File: src/rtl/rf_wport_arbiter.sv
`default_nettype none
// ============================================================================
// Module      : rf_wport_arbiter
// Description : Arbitrates the single register-file write port among the
//               pipeline writeback (WB), the multiply/divide unit (MD) and
//               the load-return path (LD). WB has priority. MD and LD share
//               the port through a round-robin pointer. A starvation counter
//               stalls WB for one cycle when MD/LD have been blocked for too
//               long. A per-register pending scoreboard feeds the read
//               hazard checks.
// Ports       : clk, rst                  - clock, async active-high reset
//               wb_en/wb_add/wb_data      - WB write request
//               md_valid/md_add/md_data   - MD result, md_ready accepts it
//               ld_valid/ld_add/ld_data   - LD result, ld_ready accepts it
//               stall_wb                  - registered WB hold request
//               pend_set/pend_add         - mark a destination pending
//               chk_add1/2, busy1/2       - read hazard checks
//               rf_wr_en/add/data         - registered RF write port
// Revision    : 1.0 - initial release
// ============================================================================
module rf_wport_arbiter #(
    parameter int STARVE_MAX = 4,
    parameter int ADDR_W     = 5,
    parameter int DATA_W     = 32
) (
    input  logic              clk,
    input  logic              rst,
    input  logic              wb_en,
    input  logic [ADDR_W-1:0] wb_add,
    input  logic [DATA_W-1:0] wb_data,
    input  logic              md_valid,
    input  logic [ADDR_W-1:0] md_add,
    input  logic [DATA_W-1:0] md_data,
    output logic              md_ready,
    input  logic              ld_valid,
    input  logic [ADDR_W-1:0] ld_add,
    input  logic [DATA_W-1:0] ld_data,
    output logic              ld_ready,
    output logic              stall_wb,
    input  logic              pend_set,
    input  logic [ADDR_W-1:0] pend_add,
    input  logic [ADDR_W-1:0] chk_add1,
    input  logic [ADDR_W-1:0] chk_add2,
    output logic              busy1,
    output logic              busy2,
    output logic              rf_wr_en,
    output logic [ADDR_W-1:0] rf_wr_add,
    output logic [DATA_W-1:0] rf_wr_data
);

    localparam int NREG  = 1 << ADDR_W;
    localparam int CNT_W = $clog2(STARVE_MAX + 1);
    localparam logic [CNT_W-1:0] C_STARVE_MAX  = CNT_W'(STARVE_MAX);
    localparam logic [CNT_W-1:0] C_STARVE_LAST = CNT_W'(STARVE_MAX - 1);

    typedef enum logic {
        RR_MD = 1'b0,
        RR_LD = 1'b1
    } rr_t;

    rr_t               r_rr;
    logic [CNT_W-1:0]  r_wait_cnt;
    logic              r_stall_wb;
    logic [NREG-1:0]   r_pend;
    logic              r_wr_en;
    logic [ADDR_W-1:0] r_wr_add;
    logic [DATA_W-1:0] r_wr_data;

    logic              w_wb_grant;
    logic              w_md_grant;
    logic              w_ld_grant;
    logic              w_lu_grant;
    logic              w_any_grant;
    logic              w_blocked;
    logic [ADDR_W-1:0] w_win_add;
    logic [DATA_W-1:0] w_win_data;
    logic [NREG-1:0]   w_pend_next;

    // Grants are forced low during reset so no producer sees a handshake
    // that the register stage is about to discard.
    assign w_wb_grant = ~rst & wb_en & ~r_stall_wb;
    assign w_md_grant = ~rst & ~w_wb_grant & md_valid & (~ld_valid | (r_rr == RR_MD));
    assign w_ld_grant = ~rst & ~w_wb_grant & ld_valid & (~md_valid | (r_rr == RR_LD));
    assign w_lu_grant  = w_md_grant | w_ld_grant;
    assign w_any_grant = w_wb_grant | w_lu_grant;
    // A long-latency result is waiting but WB took the port.
    assign w_blocked   = (md_valid | ld_valid) & ~w_lu_grant;

    always_comb begin
        w_win_add  = wb_add;
        w_win_data = wb_data;
        if (w_md_grant) begin
            w_win_add  = md_add;
            w_win_data = md_data;
        end else if (w_ld_grant) begin
            w_win_add  = ld_add;
            w_win_data = ld_data;
        end
    end

    // Clears from accepted transfers are applied first so a same-cycle
    // pend_set to the same register wins.
    always_comb begin
        w_pend_next = r_pend;
        if (w_md_grant) w_pend_next[md_add] = 1'b0;
        if (w_ld_grant) w_pend_next[ld_add] = 1'b0;
        if (pend_set && (pend_add != '0)) w_pend_next[pend_add] = 1'b1;
        w_pend_next[0] = 1'b0;
    end

    always_ff @(posedge clk or posedge rst) begin
        if (rst) begin
            r_rr       <= RR_MD;
            r_wait_cnt <= '0;
            r_stall_wb <= 1'b0;
            r_pend     <= '0;
            r_wr_en    <= 1'b0;
            r_wr_add   <= '0;
            r_wr_data  <= '0;
        end else begin
            r_wr_en <= w_any_grant & (w_win_add != '0);
            if (w_any_grant) begin
                r_wr_add  <= w_win_add;
                r_wr_data <= w_win_data;
            end

            if (w_md_grant)      r_rr <= RR_LD;
            else if (w_ld_grant) r_rr <= RR_MD;

            if (w_lu_grant)
                r_wait_cnt <= '0;
            else if (w_blocked && (r_wait_cnt != C_STARVE_MAX))
                r_wait_cnt <= r_wait_cnt + CNT_W'(1);

            // One-cycle WB hold once the wait count is about to hit the
            // limit; the stall cycle itself always grants MD/LD, so it
            // never needs to be extended.
            r_stall_wb <= ~r_stall_wb & w_blocked & (r_wait_cnt >= C_STARVE_LAST);

            r_pend <= w_pend_next;
        end
    end

    // The registered-write term covers the cycle between acceptance and the
    // register file actually holding the value. r0 is never pending and
    // never written, the explicit address test just makes that obvious.
    assign busy1 = (chk_add1 != '0) &
                   (r_pend[chk_add1] | (r_wr_en & (r_wr_add == chk_add1)));
    assign busy2 = (chk_add2 != '0) &
                   (r_pend[chk_add2] | (r_wr_en & (r_wr_add == chk_add2)));

    assign md_ready   = w_md_grant;
    assign ld_ready   = w_ld_grant;
    assign stall_wb   = r_stall_wb;
    assign rf_wr_en   = r_wr_en;
    assign rf_wr_add  = r_wr_add;
    assign rf_wr_data = r_wr_data;

endmodule
`default_nettype wire
File: config.mk
export PLATFORM = asap7
export DESIGN_NAME = rf_wport_arbiter
export DESIGN_NICKNAME = d
export VERILOG_FILES = /design/src/rtl/rf_wport_arbiter.sv
export SDC_FILE = /design/constraint.sdc
export NUM_CORES = 1
export LEC_CHECK = 0
export BUFFER_PORTS_ARGS = -buffer_cell BUFx2_ASAP7_75t_R
export CORE_ASPECT_RATIO = 1.25
export CORE_UTILIZATION = 48
export CORNER = TC
export CTS_BUF_LIST = BUFx4_ASAP7_75t_R BUFx8_ASAP7_75t_R
export DETAILED_ROUTE_END_ITERATION = 10
export PLACE_DENSITY = 0.78
export SLEW_MARGIN = 20
export SYNTH_ARGS = -nofsm -noshare
export SYNTH_HDL_FRONTEND = slang
export SYNTH_SLANG_ARGS = --single-unit
File: constraint.sdc
# times in ps, capacitances in fF
create_clock -name clk -period 290 [get_ports clk]
set_input_delay 14.5 -clock clk [delete_from_list [all_inputs] [get_ports clk]]
set_output_delay 14.5 -clock clk [all_outputs]
set_load 3 [all_outputs]
### Word-level counts from Yosys, hierarchy flattened

Index checks and enable logic that the tools add are counted.

| word-level totals | value |
|---|---|
| register bits | 74 |
| latch bits | 0 |
| memory bits (writable) | 0 |
| memory bits (read-only) | 0 |
| bits of input ports | 132 |
| output and inout port bits | 43 |
| word-level logic and storage cells | 86 |
| memories kept | 0 |

| cells by class | value |
|---|---|
| $add $sub $neg | 1 |
| multiply operators | 0 |
| div/mod/pow operators | 0 |
| magnitude comparators | 9 |
| eq/ne operators | 3 |
| shifts and indexed selects | 0 |
| mux-type cells | 21 |
| bitwise gates (word level) | 34 |
| reduce and logical (&&, ||, !) cells | 11 |

Operator list:

| kind | number |
|---|---|
| $mux W32 | 5 |
| $and A32 B32 Y32 | 2 |
| $not A32 Y32 | 2 |
| $or A32 B32 Y32 | 1 |
| $lt A5 B6 Y1 const B | 5 |
| $reduce_bool A5 Y1 | 4 |
| $and A1 B1 Y1 | 15 |
| $demux W1 S5 | 3 |
| $ge A5 B1 Y1 const B | 3 |
| $bmux W1 S5 | 2 |
| $eq A5 B5 Y1 | 2 |
| $mux W5 | 2 |
| $mux W1 | 7 |
| $not A1 Y1 | 7 |
| $or A1 B1 Y1 | 7 |
| $mux W3 | 2 |
| $logic_and A1 B1 Y1 | 5 |
| $reduce_bool A2 Y1 | 2 |
| $add A3 B1 Y3 const B | 1 |
| $ge A3 B2 Y1 const B | 1 |
| $ne A3 B3 Y1 const B | 1 |

### Longest topological paths before layout

Gate-level depths: netlist of the first run.

| depth | value |
|---|---|
| depth in word-level cells | 13 |
| mapped depth | 8 |
| gate-level depth less buffers | 7 |

### Worst setup path before layout of the first run

OpenSTA, ideal clock, no wires.

| timing | value |
|---|---|
| path kind | reg-to-reg |
| start point | reg r_stall_wb, in the netlist stall_wb |
| end point | reg r_pend[23] |
| library setup time | 22.0 ps |
| arrival | 276.5 ps |
| data required time | 268.0 ps |
| path slack | -8.5 ps |
| cell stages (with the launch flop) | 8 |
| path buffers | 1 |
| period minus slack after synthesis | 298.5 ps |
| path through | DFFASRHQNx1 > AOI21x1 > NAND3x1 > BUFx2 > NOR2x1 > AND3x1 > AO221x1 > NAND2x1 |

| on the way | value |
|---|---|
| cells in the longest elaborated chain, start to end | 11 |
| elaborated cells between the ends (all ways) | 13 |
| classes of those cells | mux: 3; bitwise: 10 |

Ends and longest elaborated chain:

| element | RTL line | source |
|---|---|---|
| from (decl) | 63 | `logic r_stall_wb;` |
| from (signal assigned) | 138 | `r_stall_wb <= ~r_stall_wb & w_blocked & (r_wait_cnt >= C_STARVE_LAST);` |
| $not A1 Y1 (*) | 81 | `assign w_wb_grant = ~rst & wb_en & ~r_stall_wb;` |
| $and A1 B1 Y1 (*) | 81 |  |
| $not A1 Y1 (*) | 82, 83 |  |
| $and A1 B1 Y1 (*) | 82, 83 |  |
| $and A1 B1 Y1 (2 in series) | 82 | `assign w_md_grant = ~rst & ~w_wb_grant & md_valid & (~ld_valid \| (r_rr == RR_MD));` |
| $mux W32 | 105 | `if (w_md_grant) w_pend_next[md_add] = 1'b0;` |
| $and A32 B32 Y32 (no line) | n/a |  |
| $mux W32 (*) | 106 | `if (w_ld_grant) w_pend_next[ld_add] = 1'b0;` |
| $or A32 B32 Y32 (no line) | n/a |  |
| $mux W32 (*) | 107 | `if (pend_set && (pend_add != '0)) w_pend_next[pend_add] = 1'b1;` |
| named net w_pend_next[23] | 77 | `logic [NREG-1:0] w_pend_next;` |
| to (signal assigned) | 140 | `r_pend <= w_pend_next;` |
| to (decl) | 64 | `logic [NREG-1:0] r_pend;` |

The timed path passes the listed nets; every way through them passes the cells marked *.
A chain may end at the register's enable or synchronous reset.

### Final worst setup path of the first run

| timing | value |
|---|---|
| start point | reg r_pend[7] |
| end point | out busy1 |

| on the way | value |
|---|---|
| cells in the longest elaborated chain, start to end | 4 |

Ends and longest elaborated chain:

| element | RTL line | source |
|---|---|---|
| $bmux W1 S5 | 148 | `(r_pend[chk_add1] \| (r_wr_en & (r_wr_add == chk_add1)));` |
| $mux W1 (implied by the code) | 148 |  |
| $or A1 B1 Y1 | 148 |  |
| $and A1 B1 Y1 | 147 | `assign busy1 = (chk_add1 != '0) &` |
| to (decl) | 44 | `output logic busy1,` |

No other way between the ends. The select of a mux whose other input is x is not followed.

==> run summary, run 1 <==
Crit path required time - 276 ps
Post-Layout Cell Count - 1047
Tcrit/Tclk final - 114.8%
Internal Power - 0.7548 mW
Final HPWL DP - 1599 um
num ports - 175
clock-pin transition on the worst setup and hold timing paths - 23 ps
synthesized flop and latch total - 74
most common cell after layout, fill and taps aside - BUFx2
Arr. time, crit path - 319 ps
DRT Pass-1 Iters - 6
vias per inst - 6.908
DR DRC count - 0
global-route wire length before repair - 3221 um
crit-path max FO - 3
number of global-route vias before repair - 6794
Synth Warn # - 1
post-layout minimum cycle time - 333.0 ps
Clk pwr share - 16.1%
RSZ-0062 raised after global routing - true
ys async rst share - 100.0%
switching power - 0.4060 mW
IO Port Bufs - 174
Clock Skew - 4.088 ps
Area Overhead vs Synth - 33.72%
Hold Worst Slack - 2.684 ps
fraction of layout cells with a size suffix above 1 - 47.72%
# rows - 52
CTS H-tree depth - 3
top_reg_cell synth - DFFASRHQNx1
switching portion of total power - 34.98%
share of the yosys chip area belonging to registers - 35.51%
Starting DRT DRC Count - 187
Max clock buf depth - 2
most frequent cells in the layout - BUFx2 (209), INVx1 (94), DFFASRHQNx1 (74), TIEHIx1 (74), AND2x2 (68)
die area - 220.2 um^2
number of diodes - 0
PnR worst setup slack - -43.04 ps
Antenna Nets Post-Route - 0
placed cell count - 971
Slew Limit Fails - 0
total CTS buffers - 9
CP Capture Type - primary output
clk root buf - BUFx4
Syn Inst Count - 631
Clock Latency Late Sink - 62 ps
maximum number of pins on one net before global-route repair - 45
gr ovfl total - 0
Setup Crit Path Kind - flip-flop to primary output
GRT Resource Usage Total - 11.36%
peak supply drop - 3.251 mV
core area - 160.7 um^2
dpl cell area - 97.86 um^2
Final Hold Viols - 0
Comb power frac - 46.7%
Pwr per Cell Area - 10990 nW/um^2
Filler Cell Count - 866
clock sink total - 74
per-cell routed wire length - 1.992 um
Horiz. Die Dim - 13.47 um
Worst-Margin Slew - 134.8 ps
CP startpoint kind - flip-flop
design area - 105.6 um^2
status - finished with violations
synth unique cells - 35
die height - 16.34 um
Yosys top cell area share - 35.51%
Final GP Congestion - 0.6106
Post-Syn Area - 78.99 um^2
Post-Route WL - 2086 um
sequential power share - 37.1%
Synth area leaders - DFFASRHQNx1 (36%), OA211x2 (9.4%), AND2x2 (7.9%)
fmax - 3.003 GHz
TritonCTS clock tree - done
nets - 1070
number of max-cap violations - 0
setup violators final - 24
post-synth top area cell - DFFASRHQNx1
failing checks - negative setup slack
Min-Delay Path Class - primary input to flip-flop
synthesized area per cell - 0.1252 um^2
Starting Density - 49.15%
Pleak - 80.88 nW
via count - 7233
max_slew headroom - 57.86%
## synthesized netlist by cell type (17+ instances only)
cell type and instances:
AND3x1 33, AOI22x1 18, NAND2x1 42, INVx1 95, AND2x2 71, OR3x1 36, DFFASRHQNx1 74, BUFx2 32
AO21x1 58, OA211x2 64, OA21x2 18, AO22x1 17
## kinds of logic after synthesis
family                 Yosys count  synth area share, %
flip-flops                      74                35.51
XOR/XNOR                         6                1.218
buffers and inverters          137                9.339
AND/OR/NAND/NOR                210                23.90
other                            1              0.05537
AO/OA/AOI/OAI                  203                29.97
## repair_timing
item                                    4_1_cts  5_1_grt
endpoints found under the setup margin        4       47
gates cloned                                  0        7
setup buffers                                 5       10
gates resized for setup                       6       35
hold endpoints to repair                     80        0
hold buffers                                 39        0
pin swaps                                     1       13
## cell type report
class	instances	area, um^2	share of cell area [%]
Timing Repair inverter	1	0.07290	0.06901
Sequential cell	74	28.05	26.56
Multi-Input combinational cell	419	43.74	41.41
Tie cell	74	3.237	3.064
Clock inverter	3	0.1750	0.1656
Tap cell	104	3.033	2.871
Timing Repair Buffer	261	21.55	20.40
Inverter	98	4.374	4.141
Clock buffer	13	1.400	1.325
## flip-flops by register name, summed over array words and instances, names as in the netlist
register,cells
r_rr,1
rf_wr_add,5
rf_wr_en,1
stall_wb,1
r_pend,31
r_wait_cnt,3
rf_wr_data,32
## final timing paths
kind / start / endpoint / slack (ps) / depth (start not counted)
worst min register to register: rf_wr_data[31]$_DFFE_PP0P_ / rf_wr_data[31]$_DFFE_PP0P_ / 70 / 2
worst max-delay path: r_pend[7]$_DFF_PP0_ / busy1 / -43 / 7
worst max register to register: stall_wb$_DFF_PP0_ / rf_wr_data[10]$_DFFE_PP0P_ / -9 / 9
min in group asynchronous: rst / rf_wr_data[4]$_DFFE_PP0P_ / 10 / 4
max in group asynchronous: rst / r_pend[1]$_DFF_PP0_ / 231 / 4
worst min-delay path: ld_valid / r_wait_cnt[0]$_DFFE_PP0P_ / 3 / 3
## per-stage QoR
| stage | TNS, ps | total power, mW | util (%) | setup WS (ps) |
|---|---|---|---|---|
| 2_1_floorplan | -1.464 | 0.8087 | - | -1.464 |
| 3_5_place_dp | -1.753 | 0.9380 | 60.89 | -1.753 |
| 3_3_place_gp | 0 | 0.9328 | 60.89 | 3.040 |
| 6_report | -166.2 | 1.161 | 65.72 | -43.04 |
| 4_1_cts | -81.89 | 1.140 | 64.04 | -44.12 |
| 5_1_grt | -426.9 | 1.202 | 65.72 | -53.56 |
## worst max-delay path, cell delays in order, from the launching register on
cell	delay [ps]
DFFASRHQNx1	71
NAND2x1	11
OA211x2	36
OR3x1	28
OA211x2	35
OR4x1	37
AND3x1	17
BUFx3	20
## per-layer routing
layer / global-route usage (%) / routed length (um) / up-vias
M1: - / - / 2755
M6: 0 / 0 / 0
M5: 4.273 / 134 / 0
M4: 5.094 / 275 / 126
M7: 0 / 0 / -
M2: 21.35 / 611 / 3812
M3: 24.70 / 1064 / 540
## power by group through the flow
stage	combinational (mW)	sequential, mW	clock (mW)
floorplan	0.374	0.435	0
global placement	0.495	0.438	0
detailed placement	0.498	0.441	0
CTS	0.520	0.431	0.188
global route	0.568	0.436	0.198
finish	0.543	0.431	0.187
Note: power is estimated with default switching activity, not from simulation.
==> run 2: changes to the inputs <==
CORE_UTILIZATION = 38   (was 48)
PLACE_DENSITY = 0.65   (was 0.78)
==> run 2 against run 1 <==
  * The run still ends with negative setup slack unresolved
  * Worst setup slack worse by 1.6 ps
  * Total power increased by 0.28%
  * Worst hold slack got worse by 1.5 ps
  * Maximum frequency down 0.47%
  * Sequential power hardly changed
  * Final area up 1.3%
  * Critical path type unchanged
  * Largest cell class unchanged
  * Largest power group unchanged
==> run summary, run 2 (synthesis results as in run 1) <==
status - finished with violations
per-cell routed wire length - 2.003 um (+0.53%)
failing checks - negative setup slack
Max clock buf depth - 2 (unchanged)
Setup TNS - -552.1 ps (-385.9 ps)
TritonCTS clock tree - done
DR DRC count - 0 (unchanged)
flip-flop and latch area - 28.05 um^2 (unchanged)
Final Util - 52.28% (-13 points)
Post-Route WL - 2129 um (+2.1%)
fmax - 2.988 GHz (-0.47%)
Largest register FFs - 32 (unchanged)
die height - 18.12 um (+11%)
most common cell after layout, fill and taps aside - BUFx2
post-layout minimum cycle time - 334.6 ps (+1.585 ps)
RSZ-0062 raised after global routing - true
core area - 204.7 um^2 (+27%)
clock-pin transition on the worst setup and hold timing paths - 27 ps (+4 ps)
multi-input logic area - 44.50 um^2 (+1.7%)
clock sink total - 74 (unchanged)
Hold Worst Slack - 1.156 ps (-1.528 ps)
maximum number of pins on one net before global-route repair - 63 (+40%)
via count - 7101 (-1.8%)
Tcrit/Tclk final - 115.4% (+0.55 points)
CTS H-tree depth - 3 (unchanged)
Clock Latency Late Sink - 63 ps (about the same)
DRT Pass-1 Iters - 4 (-2)
GRT Resource Usage Total - 9.223% (-2.1 points)
Crit path required time - 276 ps (about the same)
peak supply drop - 3.097 mV (-4.7%)
vias per inst - 6.680 (-3.3%)
setup violators final - 42 (+75%)
Pwr per Cell Area - 10880 nW/um^2 (-1.0%)
PnR worst setup slack - -44.62 ps (-1.585 ps)
number of global-route vias before repair - 6605 (-2.8%)
number of max-cap violations - 0 (unchanged)
Antenna Nets Post-Route - 0 (unchanged)
Final HPWL DP - 1657 um (+3.6%)
max_slew headroom - 59.78% (+1.9 points)
Filler Cell Count - 1120 (+29%)
most frequent cells in the layout - BUFx2 (213), INVx1 (94), DFFASRHQNx1 (74), TIEHIx1 (74), OA211x2 (64)
worst slack, placed - 5.430 ps (+7.183 ps)
Worst-Margin Slew - 128.7 ps (-6.134 ps)
Horiz. Die Dim - 14.90 um (+11%)
crit-path max FO - 3 (unchanged)
Setup Crit Path Kind - flip-flop to primary output
Pleak - 82.54 nW (+2.1%)
CP Capture Type - primary output
Arr. time, crit path - 320 ps (+2 ps)
Min-Delay Path Class - primary input to async pin
Final GP Congestion - 0.5936 (-2.8%)
Starting Density - 38.58% (-11 points)
total CTS buffers - 9 (unchanged)
number of diodes - 0 (unchanged)
Area Overhead vs Synth - 35.49%
clk root buf - BUFx4
total power - 1.164 mW (+0.28%)
Clock Skew - 3.665 ps (-0.4230 ps)
die area - 269.9 um^2 (+23%)
num ports - 175 (unchanged)
Starting DRT DRC Count - 156 (-17%)
fraction of layout cells with a size suffix above 1 - 48.04% (+0.32 points)
Slew Limit Fails - 0 (unchanged)
nets - 1072 (+0.19%)
global-route wire length before repair - 3230 um (+0.28%)
IO Port Bufs - 174 (unchanged)
R2R setup slack - -21 ps (-12 ps)
CP startpoint kind - flip-flop
Final Hold Viols - 0 (unchanged)
gr ovfl total - 0 (unchanged)
# rows - 59 (+13%)
-- run 2: changes by cell type in the layout (fill, tap and decap cells not counted), moves of 2 or more --
cell,previous run,this run
BUFx3,31,27
AND2x4,3,13
BUFx4,13,9
INVx3,1,3
INVx4,1,3
INVx2,6,3
BUFx2,209,213
BUFx6f,15,19
AND3x1,31,29
AND2x2,68,58
-- run 2: what timing repair did --
item	in CTS	in global routing
endpoints found under the hold margin	64	0
gates resized for setup	7	49
hold buffers	42	0
setup buffers	4	8
pin swaps	1	9
endpoints found under the setup margin	3	62
cloned	0	7
-- run 2: worst max-delay path, cell delays in order, from the launching register on --
cell         delay [ps]
DFFASRHQNx1          69
BUFx3                24
NAND2x1               8
OA211x2              37
OR3x1                29
AO221x1              30
OA21x2               18
OA21x2               25
BUFx6f               18
-- run 2: final timing paths --
path                            cells after the start                        from                    endpoint
min in group clk                                    3                   ld_add[0]    rf_wr_add[0]$_DFFE_PP0P_
worst min register to register                      2  rf_wr_data[18]$_DFFE_PP0P_  rf_wr_data[18]$_DFFE_PP0P_
worst max-delay path                                8         r_pend[6]$_DFF_PP0_                       busy2
worst min-delay path                                4                         rst   rf_wr_data[0]$_DFFE_PP0P_
max in group asynchronous                           5                         rst    rf_wr_add[3]$_DFFE_PP0P_
worst max register to register                     10          stall_wb$_DFF_PP0_  rf_wr_data[13]$_DFFE_PP0P_
-- run 2: power by group --
part           leakage [nW]  internal [mW]  switching (mW)
combinational          67.5          0.289           0.257
sequential             13.2          0.380          0.0492
clock                  1.88         0.0767           0.112
-- run 2: area by class of cell --
class,instances,area share (%)
clock inverter,6,0.4632
tie,74,3.024
tap,118,3.215
timing repair buffer,264,20.39
clock buffer,10,1.022
multi-input combinational,419,41.57
inverter,98,4.100
sequential,74,26.21
-- run 2: through the flow --
step                area (um^2)  instances
floorplan                 82.20        704
global placement          98.30        986
detailed placement        98.30        986
CTS                       103.5       1048
global route              107.0       1063
finish                    107.0       1063
-- run 2: per-layer routing --
| metal | GRT usage (%) | wire (um) | vias up |
|---|---|---|---|
| M1 | - | - | 2759 |
| M2 | 17.94 | 707 | 3808 |
| M3 | 19.75 | 1091 | 424 |
| M4 | 4.233 | 223 | 106 |
| M5 | 3.078 | 106 | 4 |
| M6 | 0 | 0 | 0 |
| M7 | 0 | 0 | - |
==> run 3: changes to the inputs <==
--- a/config.mk
+++ b/config.mk
@@ -7,2 +7,3 @@
 export LEC_CHECK = 0
+export ABC_AREA = 1
 export BUFFER_PORTS_ARGS = -buffer_cell BUFx2_ASAP7_75t_R
@@ -13,3 +14,3 @@
 export DETAILED_ROUTE_END_ITERATION = 10
-export PLACE_DENSITY = 0.65
+export PLACE_DENSITY = 0.64
 export SLEW_MARGIN = 20
==> constraint.sdc (replaced) <==
# times in ps, capacitances in fF
create_clock -name clk -period 290 [get_ports clk]
set_input_delay 58 -clock clk [delete_from_list [all_inputs] [get_ports clk]]
set_output_delay 58 -clock clk [all_outputs]
set_load 3 [all_outputs]
==> run 3 against run 2 <==
  * The run still ends with negative setup slack unresolved
  * First-iteration DRC count is 20% lower
  * Clock power shrank 4%
  * Global-route usage grew 0.13 points
  * Largest cell class unchanged
  * Final cell count up 5.6%
  * Critical path type unchanged
  * Total power rose by 3.9%
  * Core utilization fell by 2.6 points
==> run summary, run 3 <==
fraction of layout cells with a size suffix above 1 - 31.23% (-17 points)
max_slew headroom - 67.87% (+8.1 points)
crit-path max FO - 3 (unchanged)
Tcrit/Tclk final - 115.0% (-0.40 points)
num ports - 175 (unchanged)
Antenna Nets Post-Route - 0 (unchanged)
Synth area leaders - DFFASRHQNx1 (32%), NAND2x1 (11%), AOI21x1 (9.1%)
die height - 18.95 um (+4.6%)
top post-synthesis cells by count - NAND2x1 (106), INVx1 (90), AO21x1 (83)
per-cell routed wire length - 2.028 um (+1.2%)
nets - 1127 (+5.1%)
Yosys top cell area share - 32.10% (-3.4 points)
RSZ-0062 raised after global routing - true
peak supply drop - 3.179 mV (+2.7%)
Post-Syn Area - 87.38 um^2 (+11%)
DRT Pass-1 Iters - 3 (-1)
Syn Inst Count - 712 (+13%)
core area - 226.0 um^2 (+10%)
clk root buf - BUFx4
Clock Latency Late Sink - 64 ps (about the same)
# rows - 62 (+5.1%)
post-layout minimum cycle time - 333.5 ps (-1.151 ps)
number of diodes - 0 (unchanged)
number of max-cap violations - 0 (unchanged)
CP startpoint kind - flip-flop
die area - 294.9 um^2 (+9.3%)
DR WL M4 - 218 um (-2.2%)
Crit path required time - 232 ps (-44 ps)
design area - 112.3 um^2 (+4.9%)
Min-Delay Path Class - primary input to flip-flop
failing checks - negative setup slack
Arr. time, crit path - 275 ps (-45 ps)
Horiz. Die Dim - 15.56 um (+4.5%)
Clock Skew - 3.477 ps (-0.1880 ps)
post-synth top area cell - DFFASRHQNx1
Setup Crit Path Kind - flip-flop to primary output
ys async rst share - 100.0% (unchanged)
PnR worst setup slack - -43.47 ps (+1.151 ps)
WL M3 - 1092 um (about the same)
Hold Worst Slack - 13.02 ps (+11.86 ps)
Worst-Margin Slew - 102.8 ps (-25.89 ps)
synthesized flop and latch total - 74 (unchanged)
Final Hold Viols - 0 (unchanged)
Filler Cell Count - 1295 (+16%)
most frequent cells in the layout - BUFx2 (170), NAND2x1 (105), INVx1 (86), AO21x1 (83)
total CTS buffers - 9 (unchanged)
dpl cell area - 109.0 um^2 (+11%)
vias per inst - 6.517 (-2.4%)
status - finished with violations
Final GP Congestion - 0.5927 (-0.15%)
Pleak - 81.05 nW (-1.8%)
clock-pin transition on the worst setup and hold timing paths - 24 ps (-4 ps)
IO Port Bufs - 174 (unchanged)
most common cell after layout, fill and taps aside - BUFx2
CP Capture Type - primary output
CTS H-tree depth - 3 (unchanged)
number of global-route vias before repair - 6905 (+4.5%)
via count - 7319 (+3.1%)
clock sink total - 74 (unchanged)
Max clock buf depth - 2 (unchanged)
Area Overhead vs Synth - 28.50%
Final HPWL DP - 1852 um (+12%)
Starting Density - 38.66% (+0.080 points)
WL M2 - 789 um (+12%)
maximum number of pins on one net before global-route repair - 31 (-51%)
synthesized area per cell - 0.1227 um^2 (-2.0%)
GRT Resource Usage Total - 9.349% (+0.13 points)
setup violators final - 2 (-95%)
highest routed layer - M5
Starting DRT DRC Count - 125 (-20%)
most common cell in the netlist - NAND2x1
share of the yosys chip area belonging to registers - 32.10% (-3.4 points)
Synth Warn # - 1 (unchanged)
top_reg_cell synth - DFFASRHQNx1
TritonCTS clock tree - done
DR DRC count - 0 (unchanged)
Post-Route WL - 2277 um (+7.0%)
Slew Limit Fails - 0 (unchanged)
Setup TNS - -82.11 ps (+470.0 ps)
Largest register FFs - 32 (unchanged)
Pwr per Cell Area - 10780 nW/um^2 (-0.91%)
synth unique cells - 33 (-5.7%)
gr ovfl total - 0 (unchanged)
fmax - 2.999 GHz (+0.34%)
global-route wire length before repair - 3508 um (+8.6%)
run 3: cell count changes after synthesis, sizes merged, moves of 10 or more:
cell,change
AND2,-40
AO21,+25
AO22,-15
AO221,-10
AOI21,+66
AOI22,+14
NAND2,+66
NOR2,+46
OA21,-12
OA211,-64
OAI21,+57
OR3,-29
run 3: kinds of logic (layout without fill, tap and decap cells):
| kind of cell | count (synthesis) | after routing | share of synthesized area, % |
|---|---|---|---|
| xor gates and xnor gates | 6 | 6 | 1.101 |
| other | 1 | 74 | 0.05006 |
| buffers and inverters | 131 | 345 | 8.460 |
| and+or+nand+nor | 242 | 242 | 25.11 |
| DFF | 74 | 74 | 32.10 |
| AOI/OAI and AO/OA | 258 | 258 | 33.17 |
run 3: stage by stage:
| step | worst slack, ps | std cells | utilization, % | power, mW |
|---|---|---|---|---|
| after global placement | -14.23 | 1094 | 48.24 | 1.021 |
| after global routing | -53.40 | 1123 | 49.68 | 1.256 |
| after floorplan | -3.168 | 785 | - | 0.8643 |
| after detailed placement | -14.06 | 1094 | 48.24 | 1.024 |
| after CTS | -47.67 | 1115 | 49.20 | 1.207 |
| final | -43.47 | 1123 | 49.68 | 1.210 |
run 3: path summary, 6_finish.rpt:
path	start	endpoint	depth (start not counted)	slack, ps
worst min-delay path	md_data[14]	rf_wr_data[14]$_DFFE_PP0P_	3	13
worst max register to register	stall_wb$_DFF_PP0_	r_pend[4]$_DFF_PP0_	8	11
max in group asynchronous	rst	rf_wr_data[6]$_DFFE_PP0P_	3	191
worst min register to register	rf_wr_data[13]$_DFFE_PP0P_	rf_wr_data[13]$_DFFE_PP0P_	1	58
worst max-delay path	rf_wr_add[4]$_DFFE_PP0P_	busy1	7	-43
min in group asynchronous	rst	r_rr$_DFFE_PP0P_	2	18
run 3: where the power goes:
group	switching, mW	internal, mW
registers	0.0773	0.390
clock network	0.104	0.0772
logic	0.302	0.260
total	0.483	0.727
run 3: routing by layer:
layer  GRT usage (%)  vias up
M1                 -     2857
M2             19.17     3930
M3             18.36      401
M4             3.782      131
M5             4.712        0
M6                 0        0
M7                 0        -
run 3: timing repair:
item                                   in CTS  in global routing
gates cloned                                0                  1
pin swaps                                   9                  6
resized for setup                           6                  8
setup buffers                               6                  7
endpoints found under the hold margin       0                  0
setup endpoints to repair                   4                  4
hold buffers                                0                  0
run 3: final cells by class:
| class | instances | area (um^2) | share of cell area (%) |
|---|---|---|---|
| multi-input cells | 506 | 52.23 | 46.51 |
| flip-flops and latches | 74 | 28.05 | 24.98 |
| repair buffers | 238 | 19.55 | 17.41 |
| inverters | 92 | 4.170 | 3.714 |
| well taps | 124 | 3.616 | 3.220 |
| tie cells | 74 | 3.237 | 2.883 |
| clock buffers | 12 | 1.225 | 1.091 |
| clock inverters | 3 | 0.2041 | 0.1818 |
run 3: worst max-delay path: stages (launching register included):
cell and delay (ps):
DFFASRHQNx1 73, XOR2x2 41, NAND2x1 9, OR3x1 28
NOR2x1 14, AOI21x1 12, AOI21x1 13, BUFx3 21
